File: src/rtl/stop_debouncer_if.sv
// CPU data-bus write port as seen by memory-mapped peripherals.
// The master drives the bus; the peripheral samples it through the slave modport.
interface stop_debouncer_if #(
    parameter int unsigned ADDR_WIDTH = 16
);
    logic [ADDR_WIDTH-1:0] dmem_addr;
    logic                  dmem_wen;
    logic                  dmem_byt;
    logic [15:0]           dmem_wdata;

    modport master (
        output dmem_addr,
        output dmem_wen,
        output dmem_byt,
        output dmem_wdata
    );

    modport slave (
        input dmem_addr,
        input dmem_wen,
        input dmem_byt,
        input dmem_wdata
    );
endinterface

File: src/rtl/stop_debouncer.sv
// Stop-switch debouncer: synchronises the raw active-low switch, accepts level
// changes only after DEBOUNCE_CYCLES stable samples, and keeps sticky event flags.
module stop_debouncer #(
    parameter int unsigned          DEBOUNCE_CYCLES = 270000,
    parameter int unsigned          ADDR_WIDTH      = 16,
    parameter logic [ADDR_WIDTH-1:0] CLR_ADDR       = ADDR_WIDTH'('h084)
) (
    input  logic                clk,
    input  logic                rst,
    input  logic                stop_n_raw,
    stop_debouncer_if.slave     dmem,
    output logic                stop_level,
    output logic                press_pulse,
    output logic [15:0]         status
);

    localparam int unsigned CNT_W = (DEBOUNCE_CYCLES > 1) ? $clog2(DEBOUNCE_CYCLES) : 1;
    localparam logic [CNT_W-1:0] CNT_LAST = CNT_W'(DEBOUNCE_CYCLES - 1);

    typedef enum logic [1:0] {
        RELEASED,
        PRESS_WAIT,
        PRESSED,
        RELEASE_WAIT
    } state_t;

    state_t           state;
    logic [CNT_W-1:0] cnt;
    logic [1:0]       sync_q;
    logic             press_flag;
    logic             release_flag;
    logic [7:0]       press_count;

    logic raw_pressed_c;
    logic press_accept_c;
    logic release_accept_c;
    logic clr_wr_c;
    logic unused_bus;

    // Two-flop synchronizer; resets to the released (high) level.
    always_ff @(posedge clk or posedge rst) begin
        if (rst) begin
            sync_q <= 2'b11;
        end else begin
            sync_q <= {sync_q[0], stop_n_raw};
        end
    end

    assign raw_pressed_c    = ~sync_q[1];
    assign press_accept_c   = (state == PRESS_WAIT)   &&  raw_pressed_c && (cnt == CNT_LAST);
    assign release_accept_c = (state == RELEASE_WAIT) && !raw_pressed_c && (cnt == CNT_LAST);
    assign clr_wr_c         = dmem.dmem_wen && (dmem.dmem_addr == CLR_ADDR);

    // Byte flag and the middle write-data bits carry no meaning for this register.
    assign unused_bus = &{1'b0, dmem.dmem_byt, dmem.dmem_wdata[14:2]};

    // Debounce FSM with registered level and press strobe.
    always_ff @(posedge clk or posedge rst) begin
        if (rst) begin
            state       <= RELEASED;
            cnt         <= '0;
            stop_level  <= 1'b0;
            press_pulse <= 1'b0;
        end else begin
            press_pulse <= 1'b0;
            case (state)
                RELEASED: begin
                    if (raw_pressed_c) begin
                        state <= PRESS_WAIT;
                        cnt   <= '0;
                    end
                end
                PRESS_WAIT: begin
                    if (!raw_pressed_c) begin
                        state <= RELEASED;
                    end else if (cnt == CNT_LAST) begin
                        state       <= PRESSED;
                        stop_level  <= 1'b1;
                        press_pulse <= 1'b1;
                    end else begin
                        cnt <= cnt + CNT_W'(1);
                    end
                end
                PRESSED: begin
                    if (!raw_pressed_c) begin
                        state <= RELEASE_WAIT;
                        cnt   <= '0;
                    end
                end
                RELEASE_WAIT: begin
                    if (raw_pressed_c) begin
                        state <= PRESSED;
                    end else if (cnt == CNT_LAST) begin
                        state      <= RELEASED;
                        stop_level <= 1'b0;
                    end else begin
                        cnt <= cnt + CNT_W'(1);
                    end
                end
                default: begin
                    state      <= RELEASED;
                    cnt        <= '0;
                    stop_level <= 1'b0;
                end
            endcase
        end
    end

    // Sticky flags and press counter; a same-cycle set or increment beats a clear.
    always_ff @(posedge clk or posedge rst) begin
        if (rst) begin
            press_flag   <= 1'b0;
            release_flag <= 1'b0;
            press_count  <= 8'd0;
        end else begin
            if (press_accept_c) begin
                press_flag <= 1'b1;
            end else if (clr_wr_c && dmem.dmem_wdata[0]) begin
                press_flag <= 1'b0;
            end

            if (release_accept_c) begin
                release_flag <= 1'b1;
            end else if (clr_wr_c && dmem.dmem_wdata[1]) begin
                release_flag <= 1'b0;
            end

            if (press_accept_c) begin
                press_count <= (clr_wr_c && dmem.dmem_wdata[15]) ? 8'd1 : press_count + 8'd1;
            end else if (clr_wr_c && dmem.dmem_wdata[15]) begin
                press_count <= 8'd0;
            end
        end
    end

    assign status = {press_count, 5'd0, release_flag, press_flag, stop_level};

endmodule

File: src/flat_wrapper.sv
// flat-port wrapper written by rule: the top's interface ports become plain ports
module stop_debouncer_flat 
#(
    parameter int unsigned          DEBOUNCE_CYCLES = 270000,
    parameter int unsigned          ADDR_WIDTH      = 16,
    parameter logic [ADDR_WIDTH-1:0] CLR_ADDR       = ADDR_WIDTH'('h084)
)
  (clk, rst, stop_n_raw, stop_level, press_pulse, status, dmem_dmem_addr, dmem_dmem_wen, dmem_dmem_byt, dmem_dmem_wdata);
  stop_debouncer_if #(.ADDR_WIDTH(ADDR_WIDTH)) dmem_i ();
  input  logic clk;
  input  logic rst;
  input  logic stop_n_raw;
  output logic stop_level;
  output logic press_pulse;
  output logic [15:0] status;
  input wire logic [$bits(dmem_i.dmem_addr)-1:0] dmem_dmem_addr;
  input wire logic [$bits(dmem_i.dmem_wen)-1:0] dmem_dmem_wen;
  input wire logic [$bits(dmem_i.dmem_byt)-1:0] dmem_dmem_byt;
  input wire logic [$bits(dmem_i.dmem_wdata)-1:0] dmem_dmem_wdata;
  assign dmem_i.dmem_addr = dmem_dmem_addr;
  assign dmem_i.dmem_wen = dmem_dmem_wen;
  assign dmem_i.dmem_byt = dmem_dmem_byt;
  assign dmem_i.dmem_wdata = dmem_dmem_wdata;
  stop_debouncer #(.DEBOUNCE_CYCLES(DEBOUNCE_CYCLES), .ADDR_WIDTH(ADDR_WIDTH), .CLR_ADDR(CLR_ADDR)) u_core (.clk(clk), .rst(rst), .stop_n_raw(stop_n_raw), .dmem(dmem_i), .stop_level(stop_level), .press_pulse(press_pulse), .status(status));
endmodule
File: config.mk
export PLATFORM = asap7
export DESIGN_NAME = stop_debouncer_flat
export DESIGN_NICKNAME = d
export VERILOG_FILES = /design/src/rtl/stop_debouncer_if.sv /design/src/rtl/stop_debouncer.sv /design/src/flat_wrapper.sv
export SDC_FILE = /design/constraint.sdc
export NUM_CORES = 1
export LEC_CHECK = 0
export ABC_AREA = 1
export BUFFER_PORTS_ARGS = -buffer_cell BUFx3_ASAP7_75t_R
export CORE_MARGIN = 2.5
export CORE_UTILIZATION = 55
export CORNER = TC
export CTS_BUF_LIST = BUFx8_ASAP7_75t_R
export DETAILED_ROUTE_END_ITERATION = 8
export PLACE_DENSITY = 0.89
export SYNTH_ARGS = -nofsm -noshare
export SYNTH_HDL_FRONTEND = slang
export SYNTH_SLANG_ARGS = --single-unit
File: constraint.sdc
# times in ps, capacitances in fF
create_clock -name clk -period 770 [get_ports clk]
set_input_delay 77 -clock clk [delete_from_list [all_inputs] [get_ports clk]]
set_output_delay 77 -clock clk [all_outputs]
set_load 2 [all_outputs]
File: asap7_excerpts/config.mk
# Some lines of asap7/config.mk
# A value set with ?= is a default, which the design's own settings replace.
export DONT_USE_CELLS          = *x1p*_ASAP7* *xp*_ASAP7*
export DONT_USE_CELLS          += SDF* ICG*
export MIN_ROUTING_LAYER       ?= M2
export MIN_CLK_ROUTING_LAYER   ?= M4
export MAX_ROUTING_LAYER       ?= M7
File: asap7_excerpts/tech.lef
# Some lines of asap7/lef/asap7_tech_1x_201209.lef
LAYER M1
  TYPE ROUTING ;
  DIRECTION VERTICAL ;
  PITCH 0.036 ;
  WIDTH 0.018 ;
END M1
LAYER M2
  TYPE ROUTING ;
  DIRECTION HORIZONTAL ;
  WIDTH 0.018 ;
  PITCH 0.045 0.036 ;
END M2
LAYER M3
  TYPE ROUTING ;
  DIRECTION VERTICAL ;
  PITCH 0.036 ;
  WIDTH 0.018 ;
END M3
LAYER M4
  TYPE ROUTING ;
  DIRECTION HORIZONTAL ;
  PITCH 0.048 ;
  WIDTH 0.024 ;
END M4
LAYER M5
  TYPE ROUTING ;
  DIRECTION VERTICAL ;
  PITCH 0.048 ;
  WIDTH 0.024 ;
END M5
LAYER M6
  TYPE ROUTING ;
  DIRECTION HORIZONTAL ;
  PITCH 0.064 ;
  WIDTH 0.032 ;
END M6
LAYER M7
  TYPE ROUTING ;
  DIRECTION VERTICAL ;
  PITCH 0.064 ;
  WIDTH 0.032 ;
  TYPE ROUTING ;
  DIRECTION VERTICAL ;
END M7
# Some lines of asap7/lef/asap7sc7p5t_28_R_1x_220121a.lef
SITE asap7sc7p5t
  CLASS CORE ;
  SIZE 0.054 BY 0.270 ;
END asap7sc7p5t
File: asap7_excerpts/setRC.tcl
# Some lines of asap7/setRC.tcl
# Resistance in kohm and capacitance in fF, per um of wire. Final timing uses extracted values instead.
set_layer_rc -layer M2 -resistance 4.62311E-02 -capacitance 1.84542E-01
set_layer_rc -layer M3 -resistance 3.63251E-02 -capacitance 1.53955E-01
set_layer_rc -layer M4 -resistance 2.03083E-02 -capacitance 1.89434E-01
set_layer_rc -layer M5 -resistance 1.93005E-02 -capacitance 1.71593E-01
set_layer_rc -layer M6 -resistance 1.18619E-02 -capacitance 1.76146E-01
set_layer_rc -layer M7 -resistance 1.25311E-02 -capacitance 1.47030E-01
set_wire_rc -signal -resistance 3.23151E-02 -capacitance 1.73323E-01
set_wire_rc -clock -resistance 5.13971E-02 -capacitance 1.44549E-01
File: asap7_excerpts/cells.lib
/* Parts of the Liberty data used for synthesis and timing (excerpt, values as in the source).
   Cells: for some kinds of gate, the type with the most instances after synthesis (run 1). It also
   covers part of the worst setup path after layout (run 1). Delay tables are given for some arcs of
   that path. All files have the units and conditions of the first. Other cells, attributes and
   tables are omitted. */
/* asap7/lib/NLDM/asap7sc7p5t_INVBUF_RVT_TT_nldm_220122.lib.gz */
library (asap7sc7p5t_INVBUF_RVT_TT_nldm_211120) {
  delay_model : table_lookup;
  capacitive_load_unit (1,ff);
  leakage_power_unit : "1pW";
  time_unit : "1ps";
  voltage_unit : "1V";
  input_threshold_pct_fall : 50;
  input_threshold_pct_rise : 50;
  nom_temperature : 25;
  nom_voltage : 0.7;
  output_threshold_pct_fall : 50;
  output_threshold_pct_rise : 50;
  slew_lower_threshold_pct_fall : 10;
  slew_lower_threshold_pct_rise : 10;
  slew_upper_threshold_pct_fall : 90;
  slew_upper_threshold_pct_rise : 90;
  operating_conditions (PVT_0P7V_25C) {
    process : 1;
    temperature : 25;
    voltage : 0.7;
  }
  lu_table_template (delay_template_7x7_x1) {
    variable_1 : input_net_transition;
    variable_2 : total_output_net_capacitance;
  }
  cell (INVx1_ASAP7_75t_R) {
    area : 0.04374;
    leakage_power () {
      value : 51.1588;
    }
    pin (Y) {
      direction : output;
      function : "!A";
    }
    pin (A) {
      direction : input;
      capacitance : 0.619928;
    }
  }
  cell (INVx2_ASAP7_75t_R) {
    area : 0.05832;
    pin (Y) {
      direction : output;
      function : "!A";
      timing () {
        related_pin : "A";
        timing_sense : negative_unate;
        timing_type : combinational;
        cell_rise (delay_template_7x7_x1) {
          index_1 ("5, 10, 20, 40, 80, 160, 320");
          index_2 ("1.44, 2.88, 5.76, 11.52, 23.04, 46.08, 92.16");
          values ( \
            "6.49347, 9.41474, 15.2047, 26.5584, 49.3146, 94.8683, 185.85", \
            "8.27935, 11.1874, 16.9408, 28.3718, 51.0889, 96.5722, 187.521", \
            "11.0707, 14.8192, 20.7805, 32.1129, 54.7735, 100.292, 191.147", \
            "14.8689, 20.0835, 27.8112, 39.6002, 62.1793, 107.58, 198.812", \
            "20.0249, 27.2426, 38.1003, 53.869, 77.4781, 122.866, 213.88", \
            "27.0267, 36.9854, 52.263, 74.0819, 105.708, 153.744, 243.782", \
            "36.7686, 50.5268, 71.2707, 101.886, 145.512, 209.626, 305.512" \
          );
        }
      }
    }
    pin (A) {
      direction : input;
      capacitance : 1.19281;
    }
  }
}
/* asap7/lib/NLDM/asap7sc7p5t_SEQ_RVT_TT_nldm_220123.lib */
library (asap7sc7p5t_SEQ_RVT_TT_nldm_220123) {
  lu_table_template (delay_template_7x7) {
    variable_1 : input_net_transition;
    variable_2 : total_output_net_capacitance;
  }
  cell (DFFASRHQNx1_ASAP7_75t_R) {
    area : 0.37908;
    pin (QN) {
      direction : output;
      function : "IQN";
      timing () {
        related_pin : "CLK";
        timing_sense : non_unate;
        timing_type : rising_edge;
        cell_fall (delay_template_7x7) {
          index_1 ("5, 10, 20, 40, 80, 160, 320");
          index_2 ("0.72, 1.44, 2.88, 5.76, 11.52, 23.04, 46.08");
          values ( \
            "52.3163, 58.133, 67.2161, 80.6453, 102.26, 141.037, 216.121", \
            "54.0278, 59.8579, 68.9454, 82.3745, 103.994, 142.767, 217.848", \
            "57.3852, 63.2169, 72.3062, 85.7377, 107.359, 146.133, 221.215", \
            "63.0432, 68.8819, 77.9739, 91.4094, 113.046, 151.79, 226.828", \
            "71.2421, 77.1001, 86.1947, 99.6339, 121.274, 160.028, 235.072", \
            "82.509, 88.3227, 97.4044, 110.844, 132.466, 171.227, 246.26", \
            "97.6352, 103.419, 112.47, 125.896, 147.549, 186.348, 261.403" \
          );
        }
      }
    }
    pin (CLK) {
      direction : input;
      capacitance : 0.462899;
    }
    pin (D) {
      direction : input;
      capacitance : 0.561679;
    }
    pin (RESETN) {
      direction : input;
      capacitance : 0.73979;
    }
    pin (SETN) {
      direction : input;
      capacitance : 1.07945;
    }
    ff (IQN,IQNN) {
      clear : "!SETN";
      clocked_on : "CLK";
      next_state : "!D";
      preset : "!RESETN";
    }
  }
}
/* asap7/lib/NLDM/asap7sc7p5t_SIMPLE_RVT_TT_nldm_211120.lib.gz */
library (asap7sc7p5t_SIMPLE_RVT_TT_nldm_211120) {
  lu_table_template (delay_template_7x7_x1) {
    variable_1 : input_net_transition;
    variable_2 : total_output_net_capacitance;
  }
  cell (NAND2x1_ASAP7_75t_R) {
    area : 0.08748;
    leakage_power () {
      value : 91.2355;
    }
    pin (Y) {
      direction : output;
      function : "(!A) + (!B)";
    }
    pin (A) {
      direction : input;
      capacitance : 0.990183;
    }
    pin (B) {
      direction : input;
      capacitance : 0.990331;
    }
  }
  cell (NOR2x1_ASAP7_75t_R) {
    area : 0.08748;
    leakage_power () {
      value : 82.0628;
    }
    pin (Y) {
      direction : output;
      function : "(!A * !B)";
      timing () {
        related_pin : "A";
        timing_sense : negative_unate;
        timing_type : combinational;
        cell_fall (delay_template_7x7_x1) {
          index_1 ("5, 10, 20, 40, 80, 160, 320");
          index_2 ("0.72, 1.44, 2.88, 5.76, 11.52, 23.04, 46.08");
          values ( \
            "8.83461, 11.2902, 16.0554, 25.5098, 44.2262, 81.657, 156.35", \
            "10.4794, 12.9493, 17.715, 27.2421, 45.9406, 83.2895, 157.99", \
            "13.661, 16.4268, 21.2972, 30.6636, 49.3392, 86.7716, 161.498", \
            "18.1092, 21.9899, 28.065, 37.7846, 56.781, 93.8669, 168.34", \
            "24.4864, 29.4085, 37.7984, 50.833, 71.2877, 108.57, 182.611", \
            "33.0952, 39.8485, 51.2644, 69.1063, 96.1583, 137.733, 211.773", \
            "45.3213, 54.3711, 69.6452, 93.8672, 130.264, 186.34, 269.013" \
          );
        }
      }
    }
    pin (A) {
      direction : input;
      capacitance : 1.00136;
    }
    pin (B) {
      direction : input;
      capacitance : 1.01718;
    }
  }
}
==> After elaboration in Yosys (flattened, before gate mapping) <==
Index checks and enable logic that the tools add are counted.
Widths: inputs -> output; s select.
{ "classes": {"n_addsub": 2, "eq_ne": 13, "muxes": 28, "n_bitwise": 1, "n_reduce_logical": 16} }
{ "ops": {"columns": ["op", "count"], "rows": [
  ["$mux 19", 5],
  ["$pmux 19 s4", 1],
  ["$mux 8", 3],
  ["$add 19x1->19 const B", 1],
  ["$eq 19x19->1 const B", 1],
  ["$eq 16x8->1 const B", 1],
  ["$mux 2", 6],
  ["$mux 1", 11],
  ["$add 8x1->8 const B", 1],
  ["$logic_and 1x1->1", 8],
  ["$ne 2x2->1 const B", 4],
  ["$pmux 2 s4", 1],
  ["$reduce_and 4->1", 2],
  ["$reduce_bool 2->1", 4],
  ["$reduce_and 5->1", 1],
  ["$eq 2x2->1 const B", 2],
  ["$ne 2x1->1 const B", 2],
  ["$ne 3x2->1 const B", 1],
  ["$ne 3x3->1 const B", 1],
  ["$eq 2x1->1 const B", 1],
  ["$logic_not 2->1", 1],
  ["$pmux 1 s2", 1],
  ["$not 1->1", 1]
]} }
{ "word_totals": {"register_bits": 35, "out_inout_bits": 18, "wordCells": 68} }

==> Logic depth before layout (Yosys ltp) <==
Gate-level depths: netlist (run 1).
{ "depth": {"depth_word": 5, "ltp_mapped": 11, "mapped_depth_nobuf": 10} }

==> Worst setup path before layout (run 1) <==
OpenSTA, ideal clock, no wires.
{ "synth_timing": {"path_type": "register to register", "startpoint": "register u_core.cnt[8]", "endpoint": "register u_core.cnt[13]", "setup_time_ps": 27.6, "arrival_ps": 262.0, "t_required_ps": 742.4, "slack_ps": 480.4, "stages_incl_launch_ff": 11, "n_path_buf": 1, "period_less_slack_ps": 289.6, "path_cell_list": "DFFASRHQNx1 > INVx2 > NOR2x1 > NAND2x1 > NOR2x1 > NAND3x2 > NAND2x2 > BUFx3 > INVx2 > NAND2x1 > OAI22x1"} }
{ "synth_between": {"elab_chain_cells": 4, "elab_cells_between_ends": 6, "classes_between": "1 x add/sub; 1 x eq/ne; 4 x mux"} }
{ "synth_rtl": {"columns": ["item", "line", "source"], "rows": [
  ["start, declared", "stop_debouncer.sv:28", "logic [CNT_W-1:0] cnt;"],
  ["start signal, assigned", "stop_debouncer.sv:81", "cnt <= cnt + CNT_W'(1);"],
  ["start signal, assigned", "stop_debouncer.sv:97", "cnt <= cnt + CNT_W'(1);"],
  ["$add 19x1->19 / $eq 19x19->1 (equally long branches)", null, null],
  ["$mux 19 *", "stop_debouncer.sv:76, stop_debouncer.sv:93", null],
  ["$mux 19, on equally long branches", "stop_debouncer.sv:91, stop_debouncer.sv:74", null],
  ["$pmux 19 s4 *", "stop_debouncer.sv:66", "case (state)"]
]} }
Every way passes the cells marked *; elsewhere a longest branch is shown, timed or not. The select of a mux whose other input is x is not followed.
A chain may end at the register's enable or synchronous reset.

==> Final worst setup path (run 1) <==
{ "layout_timing": {"startpoint": "register u_core.cnt[8]", "endpoint": "register u_core.cnt[18]"} }
Same word-level chain as after synthesis.

==> The excerpt's cells in the synthesized netlist (run 1) <==
{ "synth_cell_usage": {"columns": ["lib_cell", "count", "total_area_um2"], "rows": [
  ["NAND2x1", 54, 4.724],
  ["NOR2x1", 47, 4.112],
  ["INVx1", 43, 1.881],
  ["DFFASRHQNx1", 35, 13.268],
  ["INVx2", 4, 0.233],
  ["types not in the excerpt (24)", 133, 15.892],
  ["total", 316, 40.110]
]} }

==> Cell delays on the worst setup path of the routed design (run 1) <==
Loads are pin plus wire capacitance. Wire resistance can move a delay away from a plain table lookup.
{ "layout_launch": {"path_type": "register to register", "launch_clock_arrival_ps": 48.4} }
{ "layout_arcs": {"columns": ["lib_cell", "pins", "edges", "wire_delay_in_ps", "input_slew_ps", "load_cap_fF", "arc_delay_ps", "out_arrival_ps"], "rows": [
  ["DFFASRHQNx1", "CLK to QN", "rise to fall", 0.0, 16.3, 6.14, 85.7, 134.1],
  ["INVx2", "A to Y", "fall to rise", 0.5, 60.5, 2.21, 20.8, 155.3],
  ["NOR2x1", "B to Y", "rise to fall", 0.1, 24.3, 1.04, 13.9, 169.4],
  ["NAND2x1", "B to Y", "fall to rise", 0.0, 21.6, 1.02, 15.1, 184.6],
  ["NOR2x1", "A to Y", "rise to fall", 0.0, 21.0, 4.52, 26.5, 211.2],
  ["NAND3x2", "A to Y", "fall to rise", 0.9, 38.4, 3.27, 24.8, 236.8],
  ["NAND2x2", "B to Y", "rise to fall", 0.4, 28.1, 13.32, 30.7, 267.9],
  ["NAND2x2", "B to Y", "fall to rise", 0.6, 49.3, 18.48, 57.3, 325.9],
  ["INVx3", "A to Y", "rise to fall", 4.5, 95.3, 18.98, 50.4, 380.8],
  ["NAND2x1", "B to Y", "fall to rise", 4.1, 69.9, 1.40, 28.2, 413.2],
  ["OAI21x1", "B to Y", "rise to fall", 0.1, 30.5, 0.62, 13.9, 427.1]
]} }
{ "layout_path_end": {"arrival_ps": 427.2, "t_required_ps": 811.5, "slack_ps": 384.4} }

==> impl_metrics.json, run 1 <==
{
  "clockBufferDepth": 2,
  "num_rows": 30,
  "io_pins": 55,
  "relSlewSlack_pct": 62.2,
  "crit_fanout": 15,
  "area_growth_pct": 15.3,
  "post_drt_via_cell_ratio": 5.99,
  "power.leakage_nw": 35.5,
  "cts_hold_buf": 0,
  "wirelength_um": 745,
  "ys_async_sr_fraction_pct": 100,
  "grtUsageTotal_pct": 5.13,
  "swShare_pct": 32.8,
  "min_path_type": "input port to register",
  "drtIter0Drc": 52,
  "syn_area_per_cell_um2": 0.127,
  "stdcell_area_um2": 46.3,
  "synth_area_um2": 40.1,
  "synth.area.top_cells": "DFFASRHQNx1, NAND2x1, NOR2x1, XOR2x2, OAI21x1",
  "post-cts-setup-buffer-count": 0,
  "critPathCaptureType": "register",
  "finalSetupViolations": 0,
  "power-per-cell-area_nw_per_um2": 2490,
  "core_area_um2": 68.7,
  "insertedDiodeCount": 0,
  "fin_tns_setup_ps": 0,
  "cp_data_arrival_time_ps": 427,
  "cts_tree": "done",
  "p_int_mw": 0.0773,
  "start_kind": "register",
  "dr.pass1.iters": 4,
  "vias": 2630,
  "numPlacedInstances": 431,
  "ant_nets": 0,
  "grt_max_degree": 36,
  "gp_congestion": 0.552,
  "post_dp_cell_area_um2": 45.0,
  "drv_slew": 0,
  "die_height_um": 13.5,
  "post-dp-hpwl_um": 602,
  "cts_resized": 0,
  "cap_violations": 0,
  "synthFlopType": "DFFASRHQNx1",
  "finalCritPeriodShare_pct": 50.1,
  "syn_inst": 316,
  "worstSkewPairLatency_ps": 48,
  "start_util_pct": 58.4,
  "finalHoldViolCount": 0,
  "cts-buffers-inserted": 5,
  "cts_sinks": 35,
  "yosys.cell_types.count": 29,
  "synth_top_cell_by_area": "DFFASRHQNx1",
  "fmax_mhz": 2590,
  "portBuffers": 35,
  "finalPower_mw": 0.115,
  "power_switching_mw": 0.0377,
  "ys_seq_area_share_pct": 33.1,
  "drive_above_1_share_pct": 23.5,
  "grt_setup_unrepaired": "no",
  "synth_top_cell_area_share_pct": 33.1,
  "clockPowerShare_pct": 43.1,
  "overflow": 0,
  "fin_nets": 415,
  "grt_pass1_wl_um": 1210,
  "peakVddDrop_mv": 0.981,
  "htree_levels": 2,
  "die_x_um": 13.5,
  "wl_per_cell_um": 1.70,
  "cts-root-buf": "BUFx8",
  "yosys_warnings": 1,
  "required_ps": 812,
  "finClkSkew_ps": 3.28,
  "crit_type": "register to register",
  "stdcell_count": 439,
  "grt_pass1_vias": 2577,
  "combPwrFrac_pct": 20.7,
  "die_area_um2": 183,
  "clk_pin_slew_ps": 16,
  "min_period_ps": 386,
  "worst_slew_pin_slew_ps": 121,
  "route.detailed.drc": 0,
  "status": "complete, no violations",
  "ys_ff_latch": 35,
  "seqPwrFrac_pct": 36.2
}
synthesized netlist by cell type (2+ instances only):
cell type and n:
BUFx2 13, OR4x1 2, XOR2x2 14, NOR2x1 47, OAI21x1 18, OA21x2 4, AOI21x1 8, AND2x2 11
OAI22x1 8, AO21x1 5, INVx2 4, NAND2x1 54, OR3x1 3, BUFx3 4, NOR3x1 7, DFFASRHQNx1 35
AND4x1 4, INVx1 43, NOR2x2 2, NAND2x2 8, NAND3x1 8, AND3x1 7
power groups by stage:
stage	sequential [mW]	combinational, mW	clock (mW)
2_1_floorplan	0.0415	0.0215	0
3_3_place_gp	0.0423	0.0234	0
3_5_place_dp	0.0425	0.0236	0
4_1_cts	0.0417	0.0238	0.0500
5_1_grt	0.0419	0.0248	0.0517
6_report	0.0417	0.0238	0.0495
registers in the layout (all words and copies together) (netlist names):
name,count
u_core.cnt,19
u_core.press_count,8
u_core.press_flag,1
u_core.press_pulse,1
u_core.release_flag,1
u_core.state,2
u_core.stop_level,1
u_core.sync_q,2
layout make-up:
| class | count | area, µm² |
|---|---|---|
| well taps | 60 | 1.75 |
| clock buffers | 7 | 1.22 |
| clock inverters | 1 | 0.0437 |
| fillers | 365 | 22.4 |
| repair buffers | 36 | 3.15 |
| multi-input cells | 212 | 22.9 |
| inverters | 48 | 2.19 |
| tie cells | 40 | 1.75 |
| flip-flops and latches | 35 | 13.3 |
critical path: stages, from the launching register on:
cell         delay, ps
DFFASRHQNx1         86
INVx2               21
NOR2x1              14
NAND2x1             15
NOR2x1              27
NAND3x2             25
NAND2x2             31
NAND2x2             57
INVx3               50
NAND2x1             28
OAI21x1             14
final timing paths:
path / start / to / slack, ps / cells after the start
min in group asynchronous: rst / u_core.press_count[3] / 64 / 3
setup / recovery: u_core.cnt[8] / u_core.cnt[18] / 384 / 10
max in group asynchronous: rst / u_core.sync_q[1] / 641 / 3
setup reg to reg: u_core.cnt[8] / u_core.cnt[18] / 384 / 10
hold reg to reg: u_core.sync_q[0] / u_core.sync_q[1] / 49 / 1
hold / removal: stop_n_raw / u_core.sync_q[0] / 29 / 1
metal layers:
| metal | GRT usage [%] | routed length (µm) |
|---|---|---|
| M7 | 0 | 0 |
| M6 | 0 | 0 |
| M5 | 2.52 | 51 |
| M2 | 10.2 | 261 |
| M3 | 10.8 | 379 |
| M4 | 1.47 | 53 |
logic make-up (layout without fill, tap and decap cells):
logic type / Yosys count / after routing / synth area share, %
AND/OR/NAND/NOR: 154 / 154 / 38.5
other: 2 / 40 / 0.218
buffers and inverters: 67 / 92 / 9.63
AO/OA/AOI/OAI: 43 / 43 / 12.6
flip-flops: 35 / 35 / 33.1
XOR/XNOR: 15 / 15 / 6.00
cell usage in the layout, fill, tap and decap left out, types with 5 or more instances in the layout:
cell type,n
OAI22x1,8
NAND2x1,54
INVx1,44
TIEHIx1,35
TIELOx1,5
AO21x1,5
BUFx3,36
AND3x1,7
NAND3x1,8
DFFASRHQNx1,35
BUFx8,7
AOI21x1,8
NAND2x2,8
NOR3x1,7
OAI21x1,18
NOR2x1,47
XOR2x2,14
AND2x2,11
through the flow:
stage	worst slack (ps)	hold WS (ps)	utilization (%)
floorplan	480	46.6	-
global placement	394	47.2	65.5
detailed placement	390	48.5	65.5
CTS	389	28.7	67.4
global route	367	27.9	67.4
finish	384	29.3	67.4
No activity file was read; power rests on OpenSTA's default activity.
==> inputs of run 2 (changes only) <==
Settings changed: ABC_AREA 1 to 0, CORE_UTILIZATION 55 to 51.
Clock period 770 ps to 341 ps, I/O delays scaled along.
==> impl_metrics.json, run 2 <==
{
  "yosys-top-cells-count": "INVx1, DFFASRHQNx1, AO21x1, OR3x1, OR4x1",
  "peakVddDrop_mv": 1.84,
  "status": "complete, no violations",
  "dr.pass1.iters": 3,
  "syn_area_per_cell_um2": 0.134,
  "r2r_setup_slack_ps": 18,
  "gp_congestion": 0.557,
  "num_rows": 27,
  "top_regs": "u_core.cnt: 19 flops, u_core.press_count: 8 flops",
  "critPathBufInv": 0,
  "wl_per_cell_um": 1.77,
  "worstSkewPairLatency_ps": 47,
  "crit_fanout": 10,
  "post_drt_via_cell_ratio": 6.50,
  "grt_pass1_vias": 2243,
  "n_fill_cell": 296,
  "insertedDiodeCount": 0,
  "synth.area.top_cells": "DFFASRHQNx1, INVx1, OR4x1, AO21x1, OAI21x1",
  "die_x_um": 12.7,
  "largest_reg_flops": 19,
  "crit_type": "register to register",
  "drtIter0Drc": 100,
  "grt_pass1_wl_um": 1040,
  "cts_tree": "done",
  "r2r-end": "u_core.press_count[7]",
  "critical-path-max-stage-delay_ps": 71,
  "required_ps": 383,
  "critPathCaptureType": "register",
  "core_area_um2": 55.5,
  "ant_nets": 0,
  "synth.most_common_cell": "INVx1",
  "cts-buffers-inserted": 5,
  "dr_wl_m3_um": 329,
  "r2r_start": "u_core.cnt[2]",
  "fin_nets": 344,
  "wirelength_um": 638,
  "synthFlopType": "DFFASRHQNx1",
  "vias": 2345,
  "post-cts-setup-buffer-count": 0,
  "drv_slew": 0,
  "grtUsageTotal_pct": 4.85,
  "crit_family": "simple AND/OR/NAND/NOR gates",
  "most-common-layout-cells": "BUFx3, INVx1, DFFASRHQNx1, TIEHIx1",
  "slowest_stage": "OR4x2",
  "wl_m2_um": 194,
  "finalCritPeriodShare_pct": 94.8,
  "cap_violations": 0,
  "fin_tns_setup_ps": 0,
  "area_growth_pct": 25.2,
  "worst_slew_pin_slew_ps": 166,
  "critPathCapture": "u_core.press_count[7]",
  "path_cells": "OR4x1 > OR4x1 > OR4x2 > OR4x1 > AND3x2",
  "io_pins": 55,
  "ys_async_sr_fraction_pct": 100,
  "numPlacedInstances": 353,
  "synth_top_cell_by_area": "DFFASRHQNx1",
  "regArea_um2": 13.3,
  "finalHoldViolCount": 0,
  "grt_setup_unrepaired": "no",
  "min_period_ps": 323,
  "grt_max_degree": 20,
  "min_path_type": "input port to register",
  "start_util_pct": 54.5,
  "synth_top_cell_area_share_pct": 43.9,
  "crit_top_cell": "OR4x1",
  "power.leakage_nw": 29.4,
  "htree_levels": 2,
  "ys_ff_latch": 35,
  "reg2reg_depth": 5,
  "cts_sinks": 35,
  "ys_seq_area_share_pct": 43.9,
  "multi_input_area_um2": 14.1,
  "portBuffers": 35,
  "die_height_um": 12.7,
  "overflow": 0,
  "final_common_cell": "BUFx3",
  "post-dp-hpwl_um": 506,
  "top_register": "u_core.cnt",
  "route.m4.wl_um": 54,
  "critPathLaunch": "u_core.cnt[2]",
  "syn_inst": 226,
  "fmax_mhz": 3090,
  "cts-root-buf": "BUFx8",
  "clk_pin_slew_ps": 14,
  "crit_cells": 5,
  "route.detailed.drc": 0,
  "die_area_um2": 161,
  "start_kind": "register",
  "finClkSkew_ps": 1.98,
  "clockBufferDepth": 2,
  "relSlewSlack_pct": 48.1,
  "drive_above_1_share_pct": 27.0,
  "yosys.cell_types.count": 30,
  "yosys_warnings": 1,
  "power-per-cell-area_nw_per_um2": 5620,
  "stdcell_count": 361,
  "cp_data_arrival_time_ps": 365,
  "finalSetupViolations": 0,
  "synth_area_um2": 30.2
}
==> run 2: cell types whose count changed in the layout (fill, tap and decap cells not counted), moves of 11 or more <==
cell,previous run,this run
BUFx3,36,48
XOR2x2,14,1
NOR2x1,47,6
NAND2x1,54,8
OR4x1,2,13
OR3x1,3,16
AO21x1,5,16
==> run 2: what timing repair did <==
action / in CTS / in global routing
endpoints found under the setup margin: 0 / 3
gates resized for setup: 0 / 1
hold endpoints to repair: 1 / 0
hold buffers: 1 / 0
==> run 2: how the worst min path moves through the flow <==
stage                           from          endpoint  slack (ps)  cells past startpoint
after floorplan           stop_n_raw  u_core.sync_q[0]          24                      0
after global placement    stop_n_raw  u_core.sync_q[0]          38                      1
after detailed placement  stop_n_raw  u_core.sync_q[0]          38                      1
after CTS                 stop_n_raw  u_core.sync_q[0]           4                      2
after global routing      stop_n_raw  u_core.sync_q[0]           4                      2
final                     stop_n_raw  u_core.sync_q[0]           4                      2
==> run 2: area by class of cell <==
| cell class | instances | share of cell area (%) |
|---|---|---|
| tie | 40 | 4.62 |
| tap | 54 | 4.16 |
| multi-input combinational | 135 | 37.2 |
| inverter | 41 | 4.74 |
| clock inverter | 1 | 0.154 |
| timing repair buffer | 49 | 11.3 |
| clock buffer | 6 | 2.77 |
| sequential | 35 | 35.1 |
==> run 2: cell families (layout without fill, tap and decap cells) <==
kind of cell / count (synthesis) / count (layout) / share of synthesized area [%]
other: 2 / 40 / 0.289
and+or+nand+nor: 81 / 81 / 25.9
AOI/OAI and AO/OA: 49 / 49 / 17.9
DFF: 35 / 35 / 43.9
buffers and inverters: 54 / 97 / 9.31
xor gates and xnor gates: 5 / 5 / 2.65
==> run 2: per-stage QoR <==
stage	util, %	hold slack [ps]	instance area [µm²]	total power, mW	setup WS, ps
floorplan	-	23.7	31.9	0.103	27.1
global placement	66.0	38.2	36.6	0.113	15.7
detailed placement	66.0	38.3	36.6	0.113	11.3
CTS	68.1	3.96	37.8	0.213	7.78
global route	68.2	3.74	37.8	0.220	10.3
finish	68.2	4.26	37.8	0.212	17.8
==> run 2: where the power goes <==
group / leakage [nW] / total (mW) / switching [mW] / internal (mW)
clock: 1.48 / 0.100 / 0.0398 / 0.0603
combinational: 22.7 / 0.0322 / 0.0174 / 0.0148
sequential: 5.28 / 0.0802 / 0.00244 / 0.0778
total: 29.4 / 0.212 / 0.0596 / 0.153
==> run 2: routing by layer <==
layer	global-route usage, %	share of wire (%)
M3	10.1	52
M5	3.17	9.4
M4	0.948	8.5
M7	0	0
M6	0	0
M2	9.37	30
==> run 2: worst register-to-register path, delay by kind of cell, from the launching register on <==
kind	cells	stage delay, ps
AND/OR/NAND/NOR	5	250
flip-flops	1	69
==> inputs of run 3 (changes only) <==
Settings changed: CORE_MARGIN 2.5 to 2.
==> impl_metrics.json, run 3 (synthesized netlist as in run 2, its figures left out) <==
{
  "status": "complete, no violations",
  "drv_slew": 0,
  "fin_tns_setup_ps": 0,
  "cap_violations": 0,
  "final_common_cell": "BUFx3",
  "vias": 2362,
  "required_ps": 371,
  "die_area_um2": 137,
  "finalSetupViolations": 0,
  "cts_tree": "done",
  "grt_setup_unrepaired": "no",
  "grt_pass1_vias": 2211,
  "die_x_um": 11.7,
  "most-common-layout-cells": "BUFx3, INVx1, DFFASRHQNx1, TIEHIx1",
  "power.leakage_nw": 29.1,
  "drtIter0Drc": 89,
  "cts-buffers-inserted": 5,
  "crit_type": "register to register",
  "dr.pass1.iters": 4,
  "overflow": 0,
  "crit_fanout": 10,
  "min_path_type": "input port to register",
  "finalCritPeriodShare_pct": 97.0,
  "cts_hold_buf": 1,
  "route.detailed.drc": 0,
  "portBuffers": 35,
  "core_area_um2": 55.5,
  "drive_above_1_share_pct": 26.7,
  "r2r_start": "u_core.cnt[2]",
  "finalHoldViolCount": 0,
  "insertedDiodeCount": 0,
  "critPathLaunch": "u_core.cnt[2]",
  "area_growth_pct": 24.7,
  "cts-root-buf": "BUFx8",
  "start_util_pct": 54.5,
  "cp_data_arrival_time_ps": 360,
  "critPathCapture": "u_core.press_count[3]",
  "worst_slew_pin_slew_ps": 162,
  "reg2reg_depth": 5,
  "htree_levels": 2,
  "top_regs": "u_core.cnt: 19 flops, u_core.press_count: 8 flops",
  "gp_congestion": 0.567,
  "place_ws_ps": 14.2,
  "cts_sinks": 35,
  "r2r-end": "u_core.press_count[3]",
  "num_rows": 27,
  "grt_pass1_wl_um": 998,
  "finalPower_mw": 0.206,
  "finClkSkew_ps": 2.28,
  "largest_reg_flops": 19,
  "die_height_um": 11.7,
  "grtUsageTotal_pct": 5.53,
  "power-per-cell-area_nw_per_um2": 5460,
  "wl_per_cell_um": 1.65,
  "peakVddDrop_mv": 1.66,
  "grt_max_degree": 19,
  "cts_resized": 0,
  "numPlacedInstances": 352,
  "post-dp-hpwl_um": 480,
  "wirelength_um": 596,
  "stdcell_area_um2": 37.7,
  "io_pins": 55,
  "top_register": "u_core.cnt",
  "post_dp_cell_area_um2": 36.6,
  "ant_nets": 0,
  "min_period_ps": 331,
  "start_kind": "register",
  "post-cts-setup-buffer-count": 0,
  "r2r_setup_slack_ps": 10,
  "worstSkewPairLatency_ps": 48,
  "fin_ws_ps": 10.4,
  "post_drt_via_cell_ratio": 6.54,
  "clockBufferDepth": 2,
  "fin_nets": 343,
  "critPathCaptureType": "register",
  "relSlewSlack_pct": 49.3,
  "clk_pin_slew_ps": 14,
  "fmax_mhz": 3020,
  "stdcell_count": 361
}
==> run 3: cell count changes in the layout (fill, tap and decap cells not counted) <==
| cell | change |
|---|---|
| INVx2 | +2 |
| OR4x1 | +1 |
| BUFx3 | -1 |
| OR4x2 | -1 |
| BUFx8 | -1 |
==> run 3: cell type report <==
type | count | area [µm²]
Tie cell | 40 | 1.75
Sequential cell | 35 | 13.3
Multi-Input combinational cell | 135 | 14.1
Fill cell | 296 | 17.8
Tap cell | 54 | 1.57
Inverter | 41 | 1.79
Clock inverter | 3 | 0.175
Timing Repair Buffer | 48 | 4.18
Clock buffer | 5 | 0.875
==> run 3: worst max-delay path, stage by stage (launching register included) <==
cell         delay, ps
DFFASRHQNx1         69
OR4x1               57
OR4x1               52
OR4x1               76
OAI21x1             27
AND3x1              29
==> run 3: metrics by stage <==
stage                     hold WS [ps]  util, %
after global placement            38.2     65.9
after global routing              3.32     67.9
after floorplan                   23.7        -
after detailed placement          38.2     65.9
final                             4.05     67.9
after CTS                         3.44     67.9
==> run 3: worst min-delay path by stage <==
| stage | start | to | cells past startpoint |
|---|---|---|---|
| global placement | stop_n_raw | u_core.sync_q[0] | 1 |
| global route | stop_n_raw | u_core.sync_q[0] | 2 |
| detailed placement | stop_n_raw | u_core.sync_q[0] | 1 |
| floorplan | stop_n_raw | u_core.sync_q[0] | 0 |
| CTS | stop_n_raw | u_core.sync_q[0] | 2 |
| finish | stop_n_raw | u_core.sync_q[0] | 2 |
==> run 3: per-layer routing <==
layer  up-vias  track usage (%)  wire length [µm]
M7           -                0                 0
M6           0                0                 0
M5           0             3.27                43
M4          42             1.52                55
M3         174             11.2               303
M2        1252             11.1               195
M1         894                -                 -
==> run 3: report_power, final <==
group,internal (mW),switching (mW)
Clock,0.0520,0.0416
Combinational,0.0145,0.0173
Sequential,0.0777,0.00231
